Note: the PDK is modified. The flow below ran on ASAP7 with modified .lib files, in which the cells' delays, pin capacitances and power were randomly rescaled. The results are therefore not those of the original ASAP7. The other PDK files (.lef, .gds, wire RC) are unchanged.

$ cat config.mk
export PLATFORM = asap7
export DESIGN_NAME = exu_wbck_sched
export DESIGN_NICKNAME = d
export VERILOG_FILES = /design/src/rtl/exu_wbck_sched_pkg.sv /design/src/rtl/exu_wbck_scoreboard.sv /design/src/rtl/sirv_gnrl_dffs.sv /design/src/rtl/exu_wbck_sched.sv
export SDC_FILE = /design/constraint.sdc
export NUM_CORES = 1
export LEC_CHECK = 0
export BUFFER_PORTS_ARGS = -buffer_cell BUFx2_ASAP7_75t_R
export CORE_MARGIN = 0.75
export CORE_UTILIZATION = 23
export CORNER = WC
export DETAILED_ROUTE_END_ITERATION = 10
export PLACE_DENSITY_LB_ADDON = 0.12
export SETUP_SLACK_MARGIN = 10.0
export SYNTH_ARGS = -nofsm -noshare
export SYNTH_HDL_FRONTEND = slang
export SYNTH_HIERARCHICAL = 1
export SYNTH_MINIMUM_KEEP_SIZE = 0
export SYNTH_SLANG_ARGS = --single-unit
export WC_NLDM_LIB_FILES = /design/modified/asap7sc7p5t_AO_RVT_SS_nldm_211120.lib /design/modified/asap7sc7p5t_INVBUF_RVT_SS_nldm_220122.lib /design/modified/asap7sc7p5t_OA_RVT_SS_nldm_211120.lib /design/modified/asap7sc7p5t_SIMPLE_RVT_SS_nldm_211120.lib /design/modified/asap7sc7p5t_SEQ_RVT_SS_nldm_220123.lib
$ cat constraint.sdc
# times in ps, capacitances in fF
create_clock -name clk -period 620 [get_ports clk]
set_clock_uncertainty 5 [all_clocks]
set_input_delay 62 -clock clk [delete_from_list [all_inputs] [get_ports clk]]
set_output_delay 62 -clock clk [all_outputs]
set_load 1 [all_outputs]
$ cat src/rtl/exu_wbck_sched_pkg.sv
// Shared write-back constants and types for the integer register file write port.
// Also holds a helper that sizes the starvation counter.
package exu_wbck_sched_pkg;

    localparam int E203_XLEN            = 32;
    localparam int E203_RFIDX_W         = 5;
    localparam int E203_RFREG_NUM       = 32;
    localparam int E203_WBCK_STARVE_MAX = 4;

    typedef enum logic [1:0] {
        GNT_NONE = 2'd0,
        GNT_ALU  = 2'd1,
        GNT_LNG  = 2'd2
    } wbck_gnt_e;

    // Counter must be able to hold the value max_cnt itself.
    function automatic int starve_cnt_w(input int max_cnt);
        return (max_cnt < 1) ? 1 : $clog2(max_cnt + 1);
    endfunction

endpackage

$ cat src/rtl/exu_wbck_scoreboard.sv
// Pending-write scoreboard for outstanding long-pipe results, plus the issue-side
// RAW/WAW hazard check against both the scoreboard and the registered output stage.
module exu_wbck_scoreboard
    import exu_wbck_sched_pkg::*;
#(
    parameter int RFIDX_W   = E203_RFIDX_W,
    parameter int RFREG_NUM = E203_RFREG_NUM
) (
    input  logic               clk,
    input  logic               rst_n,
    input  logic               sb_set_valid,
    output logic               sb_set_ready,
    input  logic [RFIDX_W-1:0] sb_set_idx,
    input  logic               clr_valid,
    input  logic [RFIDX_W-1:0] clr_idx,
    input  logic [RFIDX_W-1:0] chk_src1_idx,
    input  logic [RFIDX_W-1:0] chk_src2_idx,
    input  logic [RFIDX_W-1:0] chk_dest_idx,
    input  logic               ostg_wen,
    input  logic [RFIDX_W-1:0] ostg_idx,
    input  logic [RFIDX_W-1:0] probe_idx,
    output logic               probe_pending,
    output logic               dep_hazard
);

    logic [RFREG_NUM-1:0] pending;
    logic [RFREG_NUM-1:0] pending_nxt;
    logic [RFREG_NUM-1:0] set_mask;
    logic [RFREG_NUM-1:0] clr_mask;
    logic                 pending_ld;
    logic                 src1_hit;
    logic                 src2_hit;
    logic                 dest_hit;

    // A set is only accepted while the bit is clear, so it can never collide with a clear.
    assign sb_set_ready = !pending[sb_set_idx];

    always_comb begin
        set_mask = '0;
        clr_mask = '0;
        if (sb_set_valid && sb_set_ready && (sb_set_idx != '0)) begin
            set_mask[sb_set_idx] = 1'b1;
        end
        if (clr_valid) begin
            clr_mask[clr_idx] = 1'b1;
        end
    end

    assign pending_nxt = (pending | set_mask) & ~clr_mask & {{(RFREG_NUM-1){1'b1}}, 1'b0};
    assign pending_ld  = |(set_mask | clr_mask);

    sirv_gnrl_dfflr_sync #(.DW(RFREG_NUM)) u_pending_dff (
        .clk   (clk),
        .rst_n (rst_n),
        .lden  (pending_ld),
        .dnxt  (pending_nxt),
        .qout  (pending)
    );

    // Sources also see the output stage because the register file has no bypass.
    assign src1_hit = (chk_src1_idx != '0)
                   && (pending[chk_src1_idx] || (ostg_wen && (ostg_idx == chk_src1_idx)));
    assign src2_hit = (chk_src2_idx != '0)
                   && (pending[chk_src2_idx] || (ostg_wen && (ostg_idx == chk_src2_idx)));
    assign dest_hit = (chk_dest_idx != '0) && pending[chk_dest_idx];

    assign dep_hazard    = src1_hit | src2_hit | dest_hit;
    assign probe_pending = pending[probe_idx];

endmodule

$ cat src/rtl/sirv_gnrl_dffs.sv
// General-purpose D flip-flop with load enable and synchronous active-low reset to zero.
module sirv_gnrl_dfflr_sync #(
    parameter int DW = 32
) (
    input  logic          clk,
    input  logic          rst_n,
    input  logic          lden,
    input  logic [DW-1:0] dnxt,
    output logic [DW-1:0] qout
);

    always_ff @(posedge clk) begin
        if (!rst_n) begin
            qout <= '0;
        end else if (lden) begin
            qout <= dnxt;
        end
    end

endmodule

$ cat src/rtl/exu_wbck_sched.sv
// Write-back scheduler: arbitrates ALU and long-pipe results onto the single
// register file write port through a one-cycle registered output stage.
module exu_wbck_sched
    import exu_wbck_sched_pkg::*;
#(
    parameter int XLEN       = E203_XLEN,
    parameter int RFIDX_W    = E203_RFIDX_W,
    parameter int RFREG_NUM  = E203_RFREG_NUM,
    parameter int STARVE_MAX = E203_WBCK_STARVE_MAX
) (
    input  logic               clk,
    input  logic               rst_n,
    input  logic               alu_wbck_valid,
    output logic               alu_wbck_ready,
    input  logic [RFIDX_W-1:0] alu_wbck_idx,
    input  logic [XLEN-1:0]    alu_wbck_dat,
    input  logic               lng_wbck_valid,
    output logic               lng_wbck_ready,
    input  logic [RFIDX_W-1:0] lng_wbck_idx,
    input  logic [XLEN-1:0]    lng_wbck_dat,
    input  logic               sb_set_valid,
    output logic               sb_set_ready,
    input  logic [RFIDX_W-1:0] sb_set_idx,
    input  logic [RFIDX_W-1:0] chk_src1_idx,
    input  logic [RFIDX_W-1:0] chk_src2_idx,
    input  logic [RFIDX_W-1:0] chk_dest_idx,
    output logic               dep_hazard,
    output logic               wbck_dest_wen,
    output logic [RFIDX_W-1:0] wbck_dest_idx,
    output logic [XLEN-1:0]    wbck_dest_dat
);

    localparam int CNT_W = starve_cnt_w(STARVE_MAX);

    wbck_gnt_e          gnt;
    logic [CNT_W-1:0]   starve_cnt;
    logic [CNT_W-1:0]   starve_nxt;
    logic               starved;
    logic               grant;
    logic [RFIDX_W-1:0] sel_idx;
    logic [XLEN-1:0]    sel_dat;
    logic               wen_nxt;
    logic               alu_dest_pending;

    assign starved = (starve_cnt == CNT_W'(STARVE_MAX));

    // ALU has priority unless the long pipe has lost STARVE_MAX times in a row.
    always_comb begin
        gnt = GNT_NONE;
        if (lng_wbck_valid && (starved || !alu_wbck_valid)) begin
            gnt = GNT_LNG;
        end else if (alu_wbck_valid) begin
            gnt = GNT_ALU;
        end
    end

    assign alu_wbck_ready = rst_n && (gnt == GNT_ALU);
    assign lng_wbck_ready = rst_n && (gnt == GNT_LNG);

    always_comb begin
        starve_nxt = '0;
        if (lng_wbck_valid && !lng_wbck_ready) begin
            starve_nxt = starved ? starve_cnt : starve_cnt + CNT_W'(1);
        end
    end

    sirv_gnrl_dfflr_sync #(.DW(CNT_W)) u_starve_dff (
        .clk   (clk),
        .rst_n (rst_n),
        .lden  (1'b1),
        .dnxt  (starve_nxt),
        .qout  (starve_cnt)
    );

    // ---- output stage: grant registered onto the register file port ----
    assign grant   = alu_wbck_ready | lng_wbck_ready;
    assign sel_idx = lng_wbck_ready ? lng_wbck_idx : alu_wbck_idx;
    assign sel_dat = lng_wbck_ready ? lng_wbck_dat : alu_wbck_dat;
    assign wen_nxt = grant && (sel_idx != '0);

    sirv_gnrl_dfflr_sync #(.DW(1)) u_wen_dff (
        .clk   (clk),
        .rst_n (rst_n),
        .lden  (1'b1),
        .dnxt  (wen_nxt),
        .qout  (wbck_dest_wen)
    );

    sirv_gnrl_dfflr_sync #(.DW(RFIDX_W)) u_idx_dff (
        .clk   (clk),
        .rst_n (rst_n),
        .lden  (grant),
        .dnxt  (sel_idx),
        .qout  (wbck_dest_idx)
    );

    sirv_gnrl_dfflr_sync #(.DW(XLEN)) u_dat_dff (
        .clk   (clk),
        .rst_n (rst_n),
        .lden  (grant),
        .dnxt  (sel_dat),
        .qout  (wbck_dest_dat)
    );

    exu_wbck_scoreboard #(
        .RFIDX_W   (RFIDX_W),
        .RFREG_NUM (RFREG_NUM)
    ) u_scoreboard (
        .clk           (clk),
        .rst_n         (rst_n),
        .sb_set_valid  (sb_set_valid),
        .sb_set_ready  (sb_set_ready),
        .sb_set_idx    (sb_set_idx),
        .clr_valid     (lng_wbck_valid && lng_wbck_ready),
        .clr_idx       (lng_wbck_idx),
        .chk_src1_idx  (chk_src1_idx),
        .chk_src2_idx  (chk_src2_idx),
        .chk_dest_idx  (chk_dest_idx),
        .ostg_wen      (wbck_dest_wen),
        .ostg_idx      (wbck_dest_idx),
        .probe_idx     (alu_wbck_idx),
        .probe_pending (alu_dest_pending),
        .dep_hazard    (dep_hazard)
    );

    // Issue must never let an ALU op write a register with a long-pipe write outstanding.
    alu_wr_pending_chk: assert property (@(posedge clk) disable iff (!rst_n)
        !(alu_wbck_valid && alu_wbck_ready && alu_dest_pending));

endmodule

$ cat asap7_excerpts/config.mk
# Excerpt of asap7/config.mk
# The design's config.mk overrides what is set with ?=.
export DONT_USE_CELLS          = *x1p*_ASAP7* *xp*_ASAP7*
export DONT_USE_CELLS          += SDF* ICG*
export MIN_ROUTING_LAYER       ?= M2
export MIN_CLK_ROUTING_LAYER   ?= M4
export MAX_ROUTING_LAYER       ?= M7
$ cat asap7_excerpts/tech.lef
# Excerpt of asap7/lef/asap7_tech_1x_201209.lef
LAYER M2
  TYPE ROUTING ;
  DIRECTION HORIZONTAL ;
  WIDTH 0.018 ;
  PITCH 0.045 0.036 ;
END M2
LAYER M3
  TYPE ROUTING ;
  DIRECTION VERTICAL ;
  PITCH 0.036 ;
  WIDTH 0.018 ;
END M3
LAYER M4
  TYPE ROUTING ;
  DIRECTION HORIZONTAL ;
  PITCH 0.048 ;
  WIDTH 0.024 ;
END M4
LAYER M5
  TYPE ROUTING ;
  DIRECTION VERTICAL ;
  PITCH 0.048 ;
  WIDTH 0.024 ;
END M5
LAYER M6
  TYPE ROUTING ;
  DIRECTION HORIZONTAL ;
  PITCH 0.064 ;
  WIDTH 0.032 ;
END M6
LAYER M7
  TYPE ROUTING ;
  DIRECTION VERTICAL ;
  PITCH 0.064 ;
  WIDTH 0.032 ;
  TYPE ROUTING ;
  DIRECTION VERTICAL ;
END M7
# Excerpt of asap7/lef/asap7sc7p5t_28_R_1x_220121a.lef
SITE asap7sc7p5t
  CLASS CORE ;
  SIZE 0.054 BY 0.270 ;
END asap7sc7p5t
$ cat asap7_excerpts/setRC.tcl
# Excerpt of asap7/setRC.tcl
# Resistance in kohm and capacitance in fF, per um of wire. Final timing uses extracted values instead.
set_layer_rc -layer M2 -resistance 4.62311E-02 -capacitance 1.84542E-01
set_layer_rc -layer M3 -resistance 3.63251E-02 -capacitance 1.53955E-01
set_layer_rc -layer M4 -resistance 2.03083E-02 -capacitance 1.89434E-01
set_layer_rc -layer M5 -resistance 1.93005E-02 -capacitance 1.71593E-01
set_layer_rc -layer M6 -resistance 1.18619E-02 -capacitance 1.76146E-01
set_layer_rc -layer M7 -resistance 1.25311E-02 -capacitance 1.47030E-01
set_wire_rc -signal -resistance 3.23151E-02 -capacitance 1.73323E-01
set_wire_rc -clock -resistance 5.13971E-02 -capacitance 1.44549E-01
$ cat asap7_excerpts/modified/cells.lib
/* modified .lib (not the original values) */
/* An excerpt, not the whole library; the values are the modified ones that the flow read. Cells:
   for some kinds of gate, the type with the most total area after synthesis (run 1). It also covers
   part of the worst setup path after synthesis (run 1). Some of that path's arcs have their delay
   table, with only the index points near the path's slews and loads. The other tables are samples,
   cut to their first index points. Units and nominal conditions, the same in each file, are given
   once. Everything else is left out. */
/* /design/modified/asap7sc7p5t_AO_RVT_SS_nldm_211120.lib (modified) */
library (asap7sc7p5t_AO_RVT_SS_nldm_211120) {
  delay_model : table_lookup;
  capacitive_load_unit (1,ff);
  leakage_power_unit : "1pW";
  time_unit : "1ps";
  voltage_unit : "1V";
  nom_voltage : 0.63;
  lu_table_template (delay_template_7x7_x1) {
    variable_1 : input_net_transition;
    variable_2 : total_output_net_capacitance;
  }
  cell (AO21x1_ASAP7_75t_R) {
    area : 0.08748;
    leakage_power () {
      value : 2840.11;
    }
    pin (Y) {
      direction : output;
      function : "(A1 * A2) + (B)";
      max_capacitance : 46.08;
      timing () {
        related_pin : "A1";
        timing_sense : positive_unate;
        timing_type : combinational;
        cell_rise (delay_template_7x7_x1) {
          index_1 ("5, 10");
          index_2 ("0.72, 1.44, 2.88");
          values ( \
            "26.2475, 31.8328, 42.1231", \
            "27.5907, 33.1793, 43.4681" \
          );
        }
      }
    }
    pin (A1) {
      direction : input;
      capacitance : 0.483636;
      rise_capacitance : 0.483636;
      fall_capacitance : 0.476636;
    }
    pin (A2) {
      direction : input;
      capacitance : 0.496557;
      rise_capacitance : 0.496333;
      fall_capacitance : 0.496557;
    }
    pin (B) {
      direction : input;
      capacitance : 0.497393;
      rise_capacitance : 0.493821;
      fall_capacitance : 0.497393;
    }
  }
}
/* /design/modified/asap7sc7p5t_INVBUF_RVT_SS_nldm_220122.lib (modified) */
library (asap7sc7p5t_INVBUF_RVT_SS_nldm_211120) {
  lu_table_template (delay_template_7x7_x1) {
    variable_1 : input_net_transition;
    variable_2 : total_output_net_capacitance;
  }
  cell (BUFx12f_ASAP7_75t_R) {
    area : 0.26244;
    leakage_power () {
      value : 19123;
    }
    pin (Y) {
      direction : output;
      function : "A";
      max_capacitance : 368.64;
    }
    pin (A) {
      direction : input;
      capacitance : 2.76325;
      rise_capacitance : 2.76325;
      fall_capacitance : 2.76202;
    }
  }
  cell (BUFx6f_ASAP7_75t_R) {
    area : 0.1458;
    pin (Y) {
      direction : output;
      function : "A";
      max_capacitance : 184.32;
      timing () {
        related_pin : "A";
        timing_sense : positive_unate;
        timing_type : combinational;
        cell_fall (delay_template_7x7_x1) {
          index_1 ("10, 20");
          index_2 ("2.88, 5.76, 11.52");
          values ( \
            "28.1109, 31.7938, 37.9917", \
            "31.9771, 35.7337, 42.0003" \
          );
        }
      }
    }
    pin (A) {
      direction : input;
      capacitance : 1.42143;
      rise_capacitance : 1.42143;
      fall_capacitance : 1.41989;
    }
  }
  cell (INVx1_ASAP7_75t_R) {
    area : 0.04374;
    leakage_power () {
      value : 728.373;
    }
    pin (Y) {
      direction : output;
      function : "!A";
      max_capacitance : 46.08;
      timing () {
        related_pin : "A";
        timing_sense : negative_unate;
        timing_type : combinational;
        cell_rise (delay_template_7x7_x1) {
          index_1 ("20, 40, 80");
          index_2 ("0.72, 1.44");
          values ( \
            "11.2554, 14.8213", \
            "14.9241, 19.8514", \
            "19.7801, 26.6411" \
          );
        }
      }
    }
    pin (A) {
      direction : input;
      capacitance : 0.827635;
      rise_capacitance : 0.827635;
      fall_capacitance : 0.8267;
    }
  }
}
/* /design/modified/asap7sc7p5t_OA_RVT_SS_nldm_211120.lib (modified) */
library (asap7sc7p5t_OA_RVT_SS_nldm_211120) {
  lu_table_template (delay_template_7x7_x1) {
    variable_1 : input_net_transition;
    variable_2 : total_output_net_capacitance;
  }
  power_lut_template (power_template_7x7_x1) {
    variable_1 : input_transition_time;
    variable_2 : total_output_net_capacitance;
  }
  cell (OA21x2_ASAP7_75t_R) {
    area : 0.10206;
    leakage_power () {
      value : 2820.12;
    }
    pin (Y) {
      direction : output;
      function : "(A1 * B) + (A2 * B)";
      max_capacitance : 92.16;
      timing () {
        related_pin : "A1";
        timing_sense : positive_unate;
        timing_type : combinational;
        cell_fall (delay_template_7x7_x1) {
          index_1 ("5, 10, 20");
          index_2 ("1.44, 2.88");
          values ( \
            "46.164, 52.8884", \
            "47.7427, 54.4631", \
            "50.6574, 57.3978" \
          );
        }
      }
      internal_power () {
        related_pin : "B";
        when : "(!A1 * A2)";
        rise_power (power_template_7x7_x1) {
          index_1 ("5, 10");
          index_2 ("1.44, 2.88");
          values ( \
            "0.104617, 0.109213", \
            "0.103153, 0.107587" \
          );
        }
      }
    }
    pin (A1) {
      direction : input;
      capacitance : 0.523265;
      rise_capacitance : 0.518498;
      fall_capacitance : 0.523265;
    }
    pin (A2) {
      direction : input;
      capacitance : 0.553782;
      rise_capacitance : 0.553782;
      fall_capacitance : 0.552988;
    }
    pin (B) {
      direction : input;
      capacitance : 0.54224;
      rise_capacitance : 0.54224;
      fall_capacitance : 0.536058;
    }
  }
}
/* /design/modified/asap7sc7p5t_SIMPLE_RVT_SS_nldm_211120.lib (modified) */
library (asap7sc7p5t_SIMPLE_RVT_SS_nldm_211120) {
  lu_table_template (delay_template_7x7_x1) {
    variable_1 : input_net_transition;
    variable_2 : total_output_net_capacitance;
  }
  power_lut_template (power_template_7x7_x1) {
    variable_1 : input_transition_time;
    variable_2 : total_output_net_capacitance;
  }
  cell (AND2x2_ASAP7_75t_R) {
    area : 0.08748;
    leakage_power () {
      value : 2710.15;
    }
    pin (Y) {
      direction : output;
      function : "(A * B)";
      max_capacitance : 92.16;
      internal_power () {
        related_pin : "B";
        rise_power (power_template_7x7_x1) {
          index_1 ("5, 10, 20");
          index_2 ("1.44, 2.88, 5.76");
          values ( \
            "0.130517, 0.136204, 0.141255", \
            "0.128921, 0.134231, 0.13942", \
            "0.125583, 0.130501, 0.1354" \
          );
        }
      }
    }
    pin (A) {
      direction : input;
      capacitance : 0.53252;
      rise_capacitance : 0.53252;
      fall_capacitance : 0.520213;
    }
    pin (B) {
      direction : input;
      capacitance : 0.583562;
      rise_capacitance : 0.582967;
      fall_capacitance : 0.583562;
    }
  }
  cell (AND4x1_ASAP7_75t_R) {
    area : 0.10206;
    pin (Y) {
      direction : output;
      function : "(A * B * C * D)";
      max_capacitance : 46.08;
      timing () {
        related_pin : "A";
        timing_sense : positive_unate;
        timing_type : combinational;
        cell_fall (delay_template_7x7_x1) {
          index_1 ("10, 20");
          index_2 ("0.72, 1.44");
          values ( \
            "25.5483, 30.1009", \
            "29.6224, 34.1828" \
          );
        }
      }
    }
    pin (A) {
      direction : input;
      capacitance : 0.658143;
      rise_capacitance : 0.65736;
      fall_capacitance : 0.658143;
    }
    pin (B) {
      direction : input;
      capacitance : 0.60802;
      rise_capacitance : 0.60802;
      fall_capacitance : 0.597537;
    }
    pin (C) {
      direction : input;
      capacitance : 0.603698;
      rise_capacitance : 0.603698;
      fall_capacitance : 0.591392;
    }
    pin (D) {
      direction : input;
      capacitance : 0.626512;
      rise_capacitance : 0.626512;
      fall_capacitance : 0.612614;
    }
  }
  cell (NAND2x1_ASAP7_75t_R) {
    area : 0.08748;
    leakage_power () {
      value : 866.915;
    }
    pin (Y) {
      direction : output;
      function : "(!A) + (!B)";
      max_capacitance : 46.08;
      timing () {
        related_pin : "B";
        timing_sense : negative_unate;
        timing_type : combinational;
        cell_fall (delay_template_7x7_x1) {
          index_1 ("40, 80, 160");
          index_2 ("0.72, 1.44");
          values ( \
            "20.9704, 26.9659", \
            "26.8437, 35.068", \
            "33.7638, 45.2578" \
          );
        }
      }
    }
    pin (A) {
      direction : input;
      capacitance : 0.878654;
      rise_capacitance : 0.878654;
      fall_capacitance : 0.847799;
    }
    pin (B) {
      direction : input;
      capacitance : 0.878222;
      rise_capacitance : 0.878134;
      fall_capacitance : 0.878222;
    }
  }
  cell (NOR2x1_ASAP7_75t_R) {
    area : 0.08748;
    leakage_power () {
      value : 2150.52;
    }
    pin (Y) {
      direction : output;
      function : "(!A * !B)";
      max_capacitance : 46.08;
      timing () {
        related_pin : "A";
        timing_sense : negative_unate;
        timing_type : combinational;
        cell_rise (delay_template_7x7_x1) {
          index_1 ("5, 10");
          index_2 ("0.72, 1.44, 2.88");
          values ( \
            "11.7135, 15.6196, 23.3465", \
            "13.0845, 17.0196, 24.7782" \
          );
        }
      }
    }
    pin (A) {
      direction : input;
      capacitance : 1.12825;
      rise_capacitance : 1.09571;
      fall_capacitance : 1.12825;
    }
    pin (B) {
      direction : input;
      capacitance : 1.14678;
      rise_capacitance : 1.14678;
      fall_capacitance : 1.14472;
    }
  }
  cell (OR3x1_ASAP7_75t_R) {
    area : 0.08748;
    leakage_power () {
      value : 1045.51;
    }
    pin (Y) {
      direction : output;
      function : "(A) + (B) + (C)";
      max_capacitance : 46.08;
    }
    pin (A) {
      direction : input;
      capacitance : 0.538195;
      rise_capacitance : 0.538195;
      fall_capacitance : 0.53747;
    }
    pin (B) {
      direction : input;
      capacitance : 0.500685;
      rise_capacitance : 0.494223;
      fall_capacitance : 0.500685;
    }
    pin (C) {
      direction : input;
      capacitance : 0.501196;
      rise_capacitance : 0.49244;
      fall_capacitance : 0.501196;
    }
  }
  cell (OR4x1_ASAP7_75t_R) {
    area : 0.10206;
    pin (Y) {
      direction : output;
      function : "(A) + (B) + (C) + (D)";
      max_capacitance : 46.08;
      timing () {
        related_pin : "D";
        timing_sense : positive_unate;
        timing_type : combinational;
        cell_fall (delay_template_7x7_x1) {
          index_1 ("10, 20");
          index_2 ("0.72, 1.44, 2.88");
          values ( \
            "40.5371, 44.9539, 52.0226", \
            "41.7935, 46.216, 53.2826" \
          );
        }
      }
    }
    pin (A) {
      direction : input;
      capacitance : 0.542908;
      rise_capacitance : 0.542908;
      fall_capacitance : 0.540147;
    }
    pin (B) {
      direction : input;
      capacitance : 0.499682;
      rise_capacitance : 0.493411;
      fall_capacitance : 0.499682;
    }
    pin (C) {
      direction : input;
      capacitance : 0.495736;
      rise_capacitance : 0.487988;
      fall_capacitance : 0.495736;
    }
    pin (D) {
      direction : input;
      capacitance : 0.514447;
      rise_capacitance : 0.504985;
      fall_capacitance : 0.514447;
    }
  }
  cell (TIEHIx1_ASAP7_75t_R) {
    area : 0.04374;
    leakage_power () {
      value : 1.15109;
    }
    pin (H) {
      direction : output;
      function : "1";
    }
  }
  cell (XNOR2x2_ASAP7_75t_R) {
    area : 0.16038;
    leakage_power () {
      value : 3378.36;
    }
    pin (Y) {
      direction : output;
      function : "(A * B) + (!A * !B)";
      max_capacitance : 92.16;
      timing () {
        related_pin : "A";
        timing_sense : positive_unate;
        timing_type : combinational;
        when : "B";
        cell_rise (delay_template_7x7_x1) {
          index_1 ("5, 10, 20");
          index_2 ("1.44, 2.88");
          values ( \
            "27.392, 32.4472", \
            "28.5288, 33.5858", \
            "30.7693, 35.817" \
          );
        }
      }
    }
    pin (A) {
      direction : input;
      capacitance : 1.13676;
      rise_capacitance : 1.13574;
      fall_capacitance : 1.13676;
    }
    pin (B) {
      direction : input;
      capacitance : 1.08208;
      rise_capacitance : 1.08208;
      fall_capacitance : 0.974796;
    }
  }
}
/* /design/modified/asap7sc7p5t_SEQ_RVT_SS_nldm_220123.lib (modified) */
library (asap7sc7p5t_SEQ_RVT_SS_nldm_220123) {
  lu_table_template (delay_template_7x7) {
    variable_1 : input_net_transition;
    variable_2 : total_output_net_capacitance;
  }
  power_lut_template (passive_power_template_7x1) {
    variable_1 : input_transition_time;
  }
  cell (DFFHQNx1_ASAP7_75t_R) {
    area : 0.2916;
    leakage_power () {
      value : 3305.65;
    }
    pin (QN) {
      direction : output;
      function : "IQN";
      max_capacitance : 46.08;
      timing () {
        related_pin : "CLK";
        timing_sense : non_unate;
        timing_type : rising_edge;
        cell_fall (delay_template_7x7) {
          index_1 ("5, 10");
          index_2 ("1.44, 2.88");
          values ( \
            "59.4837, 69.5536", \
            "60.8763, 70.9563" \
          );
        }
      }
    }
    pin (CLK) {
      direction : input;
      capacitance : 0.455571;
      rise_capacitance : 0.455498;
      fall_capacitance : 0.455571;
      internal_power () {
        when : "(!D * !QN)";
        fall_power (passive_power_template_7x1) {
          index_1 ("5, 10, 20");
          values ( \
            "0.383607, 0.381819, 0.378337" \
          );
        }
      }
    }
    pin (D) {
      direction : input;
      capacitance : 0.535221;
      rise_capacitance : 0.535221;
      fall_capacitance : 0.52903;
    }
    ff (IQN,IQNN) {
      clocked_on : "CLK";
      next_state : "!D";
    }
  }
}
The following results are with the modified .lib, not the original.
# --- Cells and area after synthesis (run 1), for the excerpt's cell types ---
synth_cells_by_type:
  columns: ["cell_type", "count", "area_um2"]
  rows:
  - ["DFFHQNx1", 73, 21.287]
  - ["OA21x2", 99, 10.104]
  - ["AND2x2", 107, 9.360]
  - ["NOR2x1", 81, 7.086]
  - ["NAND2x1", 71, 6.211]
  - ["INVx1", 131, 5.730]
  - ["AO21x1", 63, 5.511]
  - ["OR3x1", 37, 3.237]
  - ["BUFx12f", 11, 2.887]
  - ["BUFx6f", 9, 1.312]
  - ["OR4x1", 9, 0.919]
  - ["AND4x1", 7, 0.714]
  - ["XNOR2x2", 4, 0.642]
  - ["TIEHIx1", 1, 0.044]
  - ["other types (24)", 225, 25.486]
  - ["total", 928, 100.529]

# --- Worst setup path after synthesis (run 1), arc by arc ---
# OpenSTA, ideal clock, no wires.
synth_launch:
  kind: "reg-to-reg"
  launch_clock_arrival_ps: 0.0
synth_path_arcs:
  columns: ["cell_type", "pins", "edge_in_out", "input_slew_ps", "fanout", "output_load_fF", "cell_delay_ps"]
  rows:
  - ["DFFHQNx1", "CLK -> QN", "rise -> fall", 0.0, 2, 1.97, 61.8]
  - ["INVx1", "A -> Y", "fall -> rise", 35.1, 1, 0.64, 13.5]
  - ["BUFx2", "A -> Y", "rise -> rise", 15.4, 7, 6.07, 49.1]
  - ["NAND2x1", "B -> Y", "rise -> fall", 53.8, 1, 0.37, 19.7]
  - ["OA211x2", "B -> Y", "fall -> fall", 21.9, 1, 0.46, 68.6]
  - ["OR5x1", "E -> Y", "fall -> fall", 24.8, 1, 0.66, 51.7]
  - ["AND4x1", "A -> Y", "fall -> fall", 17.8, 2, 1.12, 31.2]
  - ["AND3x2", "B -> Y", "fall -> fall", 19.0, 2, 2.17, 37.0]
  - ["BUFx6f", "A -> Y", "fall -> fall", 19.7, 10, 5.93, 35.8]
  - ["AND3x1", "B -> Y", "fall -> fall", 19.2, 2, 0.98, 31.8]
  - ["OR4x1", "D -> Y", "fall -> fall", 17.8, 1, 2.76, 52.4]
  - ["BUFx12f", "A -> Y", "fall -> fall", 30.1, 10, 14.63, 41.7]
  - ["BUFx12f", "A -> Y", "fall -> fall", 23.2, 10, 11.12, 37.1]
  - ["AND2x4", "A -> Y", "fall -> fall", 19.6, 1, 0.52, 34.1]
  - ["OA21x2", "A1 -> Y", "fall -> fall", 10.8, 1, 0.53, 43.7]
synth_capture:
  t_arrival_ps: 609.2
  required_ps: 607.2
  path_slack_ps: -2.0

The following results are with the modified .lib, not the original.
==> impl_metrics.yaml, run 1 <==
place:
  gp_congestion: 0.550
  io_buffers: 140
  detailedPlace.worstSlack_ps: -41.8
  dp.final_hpwl_mm: 2.31
finish:
  multi_input_area_um2: 62.9
  final_util_pct: 28.4
  drive_gt1_share_pct: 56.3
  fin_nets: 1167
  diodes: 0
  syn_to_final_growth_pct: 22.6
  nFillCells: 2133
  seq_area_um2: 21.3
timing:
  setup_viol: 33
  whs_ps: 11.0
  relSlewSlack_pct: 42.9
  tns_ps: -759
  tightest_slew_ps: 183
  period_needed_ps: 652
  rsz0062_at_grt: "yes"
  hold_viol: 0
  timing.final.crit_share_pct: 105
  fin_ws_ps: -32.1
  fmax_mhz: 1530
  report.final.slew_viol_count: 0
drt:
  wl_per_cell_um: 2.48
  drt_pass1_iterations: 3
  drt_wl_total_mm: 3.03
  route.detailed.drc: 0
  drt-initial-drc-count: 148
  ant_nets: 0
  viasPerCell: 6.68
  vias: 8175
floorplan:
  dieArea_um2: 479
  start_util_pct: 23.2
  die_h_um: 21.9
  num_rows: 75
  die_w_um: 21.9
  core_um2: 412
  pin_count: 141
hold_path:
  holdCritStartpoint: "rst_n"
  worstHoldPathType: "in2reg"
  worst_hold_path.endpoint: "u_dat_dff/qout[7]"
  whs_path_depth: 2
critical_path:
  r2r-start: "u_scoreboard/u_pending_dff/qout[9]"
  criticalPathCategory: "reg2reg"
  path_cells: "INVx1 -> BUFx3 -> NAND2x1 -> OA211x2 -> OR5x1 -> AND4x1 -> AND3x4 -> AND3x1 -> OR4x2 -> BUFx6f -> BUFx12f -> AND2x4 -> OA21x2"
  cp_data_required_time_ps: 727
  slowest_delay_ps: 78
  critical_path.startpoint: "u_scoreboard/u_pending_dff/qout[9]"
  critPathLaunchType: "flop"
  r2r_slack_ps: -32
  cpMaxStageDelayCell: "OR4x2"
  cp_max_fo: 7
  worst_setup_path_end_kind: "flop"
  critPathArrivalTime_ps: 760
  r2r-end: "u_scoreboard/u_pending_dff/qout[26]"
  r2r_cells: 13
logic_synthesis:
  syn_inst: 874
  synth.avg_cell_area_um2: 0.109
  syn_area_um2: 95.6
  yosys_warnings: 38
power:
  powerDensity_nw_per_um2: 2400
  internal_power_uw: 179
  p_sw_uw: 101
  vdd_ir_drop_max_mv: 0.873
  seqPwrFrac_pct: 36.0
  combPwrFrac_pct: 36.2
  clkPwrFrac_pct: 27.9
  fin_total_pwr_uw: 282
  swShare_pct: 35.7
  power.leakage_nw: 2280
clock_network:
  ctsHoldBuffers: 0
  root_buffer: "BUFx4"
  insertion_delay_ps: 116
  cts_buffers: 9
  cts-htree-levels: 3
  cts_num_sinks: 73
  path_clk_slew_ps: 45
  cts_tree: "done"
  cts_buffer_depth: 2
global_routing:
  grt_pass1_vias: 7464
  grt_max_degree: 65
  grt_pass1_wl_mm: 4.29
  grt_usage_pct: 7.31
  grt-ovfl-total: 0
status:
  outcome: "complete, but fails checks"
  violations: "negative setup slack"
job:
  cap_violations: 0
==> registers in the layout, indices dropped and copies added (netlist names) <==
register,cells
u_dat_dff/qout,32
u_idx_dff/qout,5
u_scoreboard/u_pending_dff/qout,32
u_starve_dff/qout,3
u_wen_dff/qout,1
==> through the flow <==
stage | cell area [um2] | instances
after floorplan | 95.9 | 881
after global placement | 108 | 1172
after detailed placement | 108 | 1172
after CTS | 112 | 1205
after global routing | 117 | 1223
final | 117 | 1223
==> how the worst max path moves through the flow <==
| stage | end | slack (ps) | cells after the start |
|---|---|---|---|
| after floorplan | u_scoreboard/u_pending_dff/qout[23] | 13 | 14 |
| after global placement | u_scoreboard/u_pending_dff/qout[5] | -41 | 12 |
| after detailed placement | u_scoreboard/u_pending_dff/qout[16] | -42 | 12 |
| after CTS | dep_hazard | -34 | 10 |
| after global routing | dep_hazard | -52 | 10 |
| final | u_scoreboard/u_pending_dff/qout[26] | -32 | 13 |
==> routing by layer <==
metal	track usage (%)	wire, um
M6	0	0
M2	17.3	1320
M7	0	0
M4	2.07	189
M5	1.80	92
M3	14.4	1430
==> layout make-up <==
class | instances | share of cell area, %
Sequential cell | 73 | 18.2
Tie cell | 9 | 0.336
Inverter | 129 | 4.85
Multi-Input combinational cell | 612 | 53.7
Tap cell | 150 | 3.73
Clock buffer | 12 | 1.19
Timing Repair Buffer | 234 | 17.8
Clock inverter | 4 | 0.249
==> power groups by stage <==
stage | Clock [mW] | Combinational [mW] | Sequential (mW)
floorplan | 0 | 0.0700 | 0.105
CTS | 0.0811 | 0.0868 | 0.101
finish | 0.0785 | 0.102 | 0.101
global placement | 0 | 0.0859 | 0.105
detailed placement | 0 | 0.0856 | 0.105
global route | 0.0842 | 0.107 | 0.102
==> cell usage in the layout (no fill, tap or decap), types with 7 or more instances in the layout <==
cell type,count
NOR2x2,19
OA22x2,31
NOR2x1,61
OR4x1,8
BUFx2,186
AND2x2,103
BUFx4,9
INVx1,127
BUFx6f,19
OR3x1,29
OA211x2,60
AND3x1,24
TIEHIx1,8
DFFHQNx1,73
BUFx12f,12
AO21x1,57
OR5x1,7
OA21x2,99
AND2x4,20
NAND2x1,53
BUFx3,17
AND4x1,7
==> critical path: cells and delay by family (launching register included) <==
kind / cells / cell delay, ps
AOI/OAI and AO/OA: 2 / 111
buffers and inverters: 4 / 142
DFF: 1 / 73
and+or+nand+nor: 7 / 312
==> timing repair <==
item,in CTS,in global routing
setup buffers,17,10
setup endpoints to repair,1,34
gates resized for setup,26,64
gates cloned,0,8
pin swaps,7,25
Power figures use the tool's default switching activity.
==> inputs of run 2 (changes only) <==
--- a/config.mk
+++ b/config.mk
@@ -11,7 +11,7 @@
 export CORNER = WC
 export DETAILED_ROUTE_END_ITERATION = 10
 export PLACE_DENSITY_LB_ADDON = 0.12
-export SETUP_SLACK_MARGIN = 10.0
+export SETUP_SLACK_MARGIN = 5.0
 export SYNTH_ARGS = -nofsm -noshare
 export SYNTH_HDL_FRONTEND = slang
 export SYNTH_HIERARCHICAL = 1
The following results are with the modified .lib, not the original.
==> run 2 against run 1 <==
Effect of this change:
- the run still ends with negative setup slack unresolved
- utilization decreased by 0.46 points
- non-clock buffer count shrank 4
- critical path depth is 1 higher
- first-iteration DRC count down 14%
- die area unchanged
- hold slack gained 0.094 ps
- power is 1.3% lower
- register-to-register slack got worse by 3 ps
- maximum frequency shrank 0.49%
- largest cell class unchanged
==> impl_metrics.yaml, run 2 (synthesis results as in run 1) <==
finish:
  multi_input_area_um2: 61.6
  syn_to_final_growth_pct: 20.6
  fin_nets: 1163
  final_common_cell: "BUFx2"
  diodes: 0
  layout_common_cells: "BUFx2, INVx1, AND2x2"
  drive_gt1_share_pct: 54.5
  seq_area_um2: 21.3
  layout.cells.non_filler: 1219
  nFillCells: 2106
  largestRegisters: "u_dat_dff/qout x32, u_scoreboard/u_pending_dff/qout x32, u_idx_dff/qout x5"
power:
  powerDensity_nw_per_um2: 2410
  power.leakage_nw: 2210
  vdd_ir_drop_max_mv: 0.873
clock_network:
  cts_tree: "done"
  path_clk_slew_ps: 48
  ctsHoldBuffers: 0
  cts_num_sinks: 73
  root_buffer: "BUFx4"
  cts_buffer_depth: 2
  cts-htree-levels: 3
  cts_buffers: 9
  insertion_delay_ps: 117
floorplan:
  dieArea_um2: 479
  die_h_um: 21.9
  num_rows: 75
  pin_count: 141
  core_um2: 412
  start_util_pct: 23.2
  die_w_um: 21.9
job:
  cap_violations: 0
timing:
  fmax_mhz: 1530
  report.final.slew_viol_count: 0
  timing.final.crit_share_pct: 106
  period_needed_ps: 655
  fin_ws_ps: -35.4
  relSlewSlack_pct: 41.9
  rsz0062_at_grt: "yes"
  hold_viol: 0
  tightest_slew_ps: 186
  setup_viol: 33
critical_path:
  r2r_slack_ps: -35
  critPathLaunchType: "flop"
  worst_setup_path_end_kind: "flop"
  critPathArrivalTime_ps: 746
  cp_max_fo: 12
  criticalPathCategory: "reg2reg"
  cp_data_required_time_ps: 711
global_routing:
  grt_pass1_wl_mm: 4.28
  grt-ovfl-total: 0
  grt_usage_pct: 7.31
  grt_max_degree: 65
  grt_pass1_vias: 7451
place:
  dpl.cell_count: 1172
  dp.final_hpwl_mm: 2.31
  gp_congestion: 0.550
  io_buffers: 140
  detailedPlace.worstSlack_ps: -41.8
status:
  violations: "negative setup slack"
  outcome: "complete, but fails checks"
drt:
  viasPerCell: 6.71
  vias: 8180
  drt_pass1_iterations: 3
  wl_per_cell_um: 2.47
  ant_nets: 0
  route.detailed.drc: 0
  drt_wl_total_mm: 3.02
  drt-initial-drc-count: 127
hold_path:
  worstHoldPathType: "in2reg"
-- run 2: through the flow --
step / instance area, um2 / utilization, % / power [mW] / TNS (ps) / hold slack (ps)
2_1_floorplan: 95.9 / - / 0.175 / 0 / 70.9
3_3_place_gp: 108 / 26.3 / 0.191 / -1119 / 98.3
3_5_place_dp: 108 / 26.3 / 0.191 / -1180 / 98.1
4_1_cts: 112 / 27.1 / 0.269 / -178 / 4.08
5_1_grt: 115 / 28.0 / 0.289 / -1134 / 2.41
6_report: 115 / 28.0 / 0.278 / -625 / 11.1
-- run 2: where the power goes --
group | total, mW | switching (mW) | internal (mW)
Combinational | 0.0982 | 0.0484 | 0.0478
Sequential | 0.101 | 0.00360 | 0.0975
Clock | 0.0786 | 0.0464 | 0.0321
Total | 0.278 | 0.0985 | 0.177
-- run 2: area by class of cell --
type / count / share of cell area, %
Clock buffer: 12 / 1.21
Clock inverter: 4 / 0.253
Inverter: 129 / 4.93
Multi-Input combinational cell: 612 / 53.5
Sequential cell: 73 / 18.5
Tap cell: 150 / 3.79
Tie cell: 9 / 0.341
Timing Repair Buffer: 230 / 17.5
-- run 2: final timing paths --
kind | cells after the start | startpoint | endpoint
hold reg to reg | 2 | u_dat_dff/qout[13] | u_dat_dff/qout[13]
hold / removal | 2 | rst_n | u_dat_dff/qout[7]
setup / recovery | 14 | u_scoreboard/u_pending_dff/qout[14] | u_scoreboard/u_pending_dff/qout[29]
setup reg to reg | 14 | u_scoreboard/u_pending_dff/qout[14] | u_scoreboard/u_pending_dff/qout[29]
-- run 2: worst max-delay path, cell delays in order, from the launching register on --
cell,delay (ps)
DFFHQNx1,71
INVx1,21
BUFx2,34
INVx1,16
OA211x2,63
OR5x1,52
AND4x1,35
AND3x4,56
AND3x1,36
OR4x2,75
BUFx6f,44
BUFx6f,31
BUFx12f,35
NOR2x1,16
OA21x2,39
-- run 2: per-layer routing --
layer	routed length, um	global-route usage (%)	up-vias
M1	-	-	3286
M2	1330	17.2	4453
M3	1410	14.4	357
M4	183	2.10	84
M5	92	1.80	0
M6	0	0	0
M7	0	0	-
-- run 2: repair_timing --
item	CTS	global route
pin swaps	5	2
gates resized for setup	23	33
setup endpoints to repair	1	34
gates cloned	0	6
setup buffers	16	11
==> inputs of run 3 (changes only) <==
--- a/config.mk
+++ b/config.mk
@@ -5,11 +5,11 @@
 export SDC_FILE = /design/constraint.sdc
 export NUM_CORES = 1
 export LEC_CHECK = 0
-export BUFFER_PORTS_ARGS = -buffer_cell BUFx2_ASAP7_75t_R
 export CORE_MARGIN = 0.75
-export CORE_UTILIZATION = 23
+export CORE_UTILIZATION = 50
 export CORNER = WC
 export DETAILED_ROUTE_END_ITERATION = 10
+export DONT_BUFFER_PORTS = 1
 export PLACE_DENSITY_LB_ADDON = 0.12
 export SETUP_SLACK_MARGIN = 5.0
 export SYNTH_ARGS = -nofsm -noshare
==> constraint.sdc (replaced) <==
# times in ps, capacitances in fF
create_clock -name clk -period 700 [get_ports clk]
set_clock_uncertainty 5 [all_clocks]
set_input_delay 70 -clock clk [delete_from_list [all_inputs] [get_ports clk]]
set_output_delay 70 -clock clk [all_outputs]
set_load 1 [all_outputs]
The following results are with the modified .lib, not the original.
==> run 3 against run 2 <==
Effect of this change:
- register-to-register slack better by 75 ps
- cell count fell by 22%
- count of clock-buffer cells in the layout down 3
- critical path type unchanged
- the run now ends clean
==> impl_metrics.yaml, run 3 (synthesis results as in run 1) <==
status:
  outcome: "completed"
finish:
  seq_area_um2: 21.3
  final_common_cell: "INVx1"
  diodes: 0
  largestRegisters: "u_dat_dff/qout x32, u_scoreboard/u_pending_dff/qout x32, u_idx_dff/qout x5"
  fin_area_um2: 93.9
  fin_nets: 940
  layout_common_cells: "INVx1, AND2x2, OA21x2"
  nFillCells: 1049
  syn_to_final_growth_pct: -1.75
  drive_gt1_share_pct: 42.0
  multi_input_area_um2: 61.3
  final_util_pct: 50.5
drt:
  wl_per_cell_um: 2.26
  routed.top_layer: "M5"
  wl_m4_um: 236
  vias: 7114
  drt-initial-drc-count: 198
  drt_wl_total_mm: 2.14
  wirelength_m2_um: 829
  wl_m3_um: 935
  route.detailed.drc: 0
  drt_pass1_iterations: 4
  viasPerCell: 7.52
  ant_nets: 0
floorplan:
  pin_count: 141
  num_rows: 50
  core_um2: 186
  dieArea_um2: 235
  die_h_um: 15.3
  die_w_um: 15.3
  start_util_pct: 51.4
clock_network:
  cts_buffers: 9
  cts_tree: "done"
  cts_buffer_depth: 2
  root_buffer: "BUFx4"
  cts-htree-levels: 3
  path_clk_slew_ps: 46
  cts_num_sinks: 73
  insertion_delay_ps: 111
global_routing:
  grt_pass1_wl_mm: 3.24
  grt_usage_pct: 10.9
  grt-ovfl-total: 0
  grt_pass1_vias: 6555
  grt_max_degree: 74
timing:
  timing.final.crit_share_pct: 94.4
  hold_viol: 0
  rsz0062_at_grt: "no"
  tightest_slew_ps: 188
  relSlewSlack_pct: 41.2
  period_needed_ps: 661
  fmax_mhz: 1510
  setup_viol: 0
  tns_ps: 0
  report.final.slew_viol_count: 0
critical_path:
  r2r-end: "u_scoreboard/u_pending_dff/qout[18]"
  critPathLaunchType: "flop"
  worst_setup_path_end_kind: "flop"
  cp_data_required_time_ps: 802
  r2r_cells: 11
  critPathArrivalTime_ps: 762
  r2r-start: "u_scoreboard/u_pending_dff/qout[13]"
  cp_max_fo: 34
  criticalPathCategory: "reg2reg"
  r2r_slack_ps: 39
power:
  combPwrFrac_pct: 25.6
  power.leakage_nw: 1510
  vdd_ir_drop_max_mv: 0.924
  seqPwrFrac_pct: 43.1
  clkPwrFrac_pct: 31.3
  swShare_pct: 35.4
  powerDensity_nw_per_um2: 2220
  fin_total_pwr_uw: 208
  p_sw_uw: 73.8
  internal_power_uw: 133
place:
  io_buffers: 0
  place_area_um2: 92.2
  gp_congestion: 0.612
  dp.final_hpwl_mm: 1.59
hold_path:
  worst_hold_path.endpoint: "u_starve_dff/qout[1]"
  worstHoldPathType: "in2reg"
  whs_path_depth: 3
  holdCritStartpoint: "lng_wbck_valid"
job:
  cap_violations: 0
run 3: cell count changes in the layout (fill, tap and decap cells not counted), sizes merged:
cell / before / now
BUF: 242 / 16
INV: 133 / 136
run 3: worst max-delay path by stage:
stage,startpoint,to,slack [ps]
final,u_scoreboard/u_pending_dff/qout[13],u_scoreboard/u_pending_dff/qout[18],39
after global placement,u_scoreboard/u_pending_dff/qout[23],u_scoreboard/u_pending_dff/qout[27],56
after detailed placement,u_scoreboard/u_pending_dff/qout[23],u_scoreboard/u_pending_dff/qout[13],56
after CTS,u_scoreboard/u_pending_dff/qout[23],u_scoreboard/u_pending_dff/qout[11],47
after global routing,u_scoreboard/u_pending_dff/qout[23],u_scoreboard/u_pending_dff/qout[27],21
after floorplan,u_scoreboard/u_pending_dff/qout[13],u_scoreboard/u_pending_dff/qout[23],84
run 3: layout make-up:
cell class              instances  share of cell area, %
clock buffers                   9                  0.978
flip-flops and latches         73                   22.7
well taps                     100                   3.11
clock inverters                 7                  0.637
inverters                     129                   6.06
tie cells                       9                  0.419
repair buffers                  7                  0.792
multi-input cells             612                   65.3
run 3: critical path, stage by stage (launching register included):
cell,delay (ps)
DFFHQNx1,75
INVx1,47
NAND2x1,25
OA211x2,72
OR5x1,53
AND4x1,33
AND3x2,51
AND3x1,42
OR4x1,47
BUFx5,76
AND2x2,67
OA21x2,47
run 3: layer usage:
layer / GRT usage (%) / vias up
M1: - / 2840
M2: 25.3 / 3716
M3: 20.8 / 454
M4: 3.49 / 104
M5: 3.60 / 0
M6: 0 / 0
M7: 0 / -
run 3: power by group through the flow:
stage                     clock network, mW  logic, mW  registers, mW
after floorplan                           0     0.0622         0.0930
after global placement                    0     0.0512         0.0933
final                                0.0651     0.0534         0.0897
after global routing                 0.0697     0.0562         0.0900
after CTS                            0.0665     0.0535         0.0897
after detailed placement                  0     0.0517         0.0933
run 3: metrics by stage:
step / hold WS, ps / cells / setup slack, ps
2_1_floorplan: 78.9 / 881 / 83.8
3_3_place_gp: 83.6 / 929 / 55.9
3_5_place_dp: 86.5 / 929 / 55.8
4_1_cts: 25.4 / 946 / 47.3
5_1_grt: 21.5 / 946 / 21.2
6_report: 30.0 / 946 / 39.2
run 3: what timing repair did:
action,4_1_cts,5_1_grt
setup buffers,0,0
hold buffers,1,0
endpoints found under the hold margin,73,0
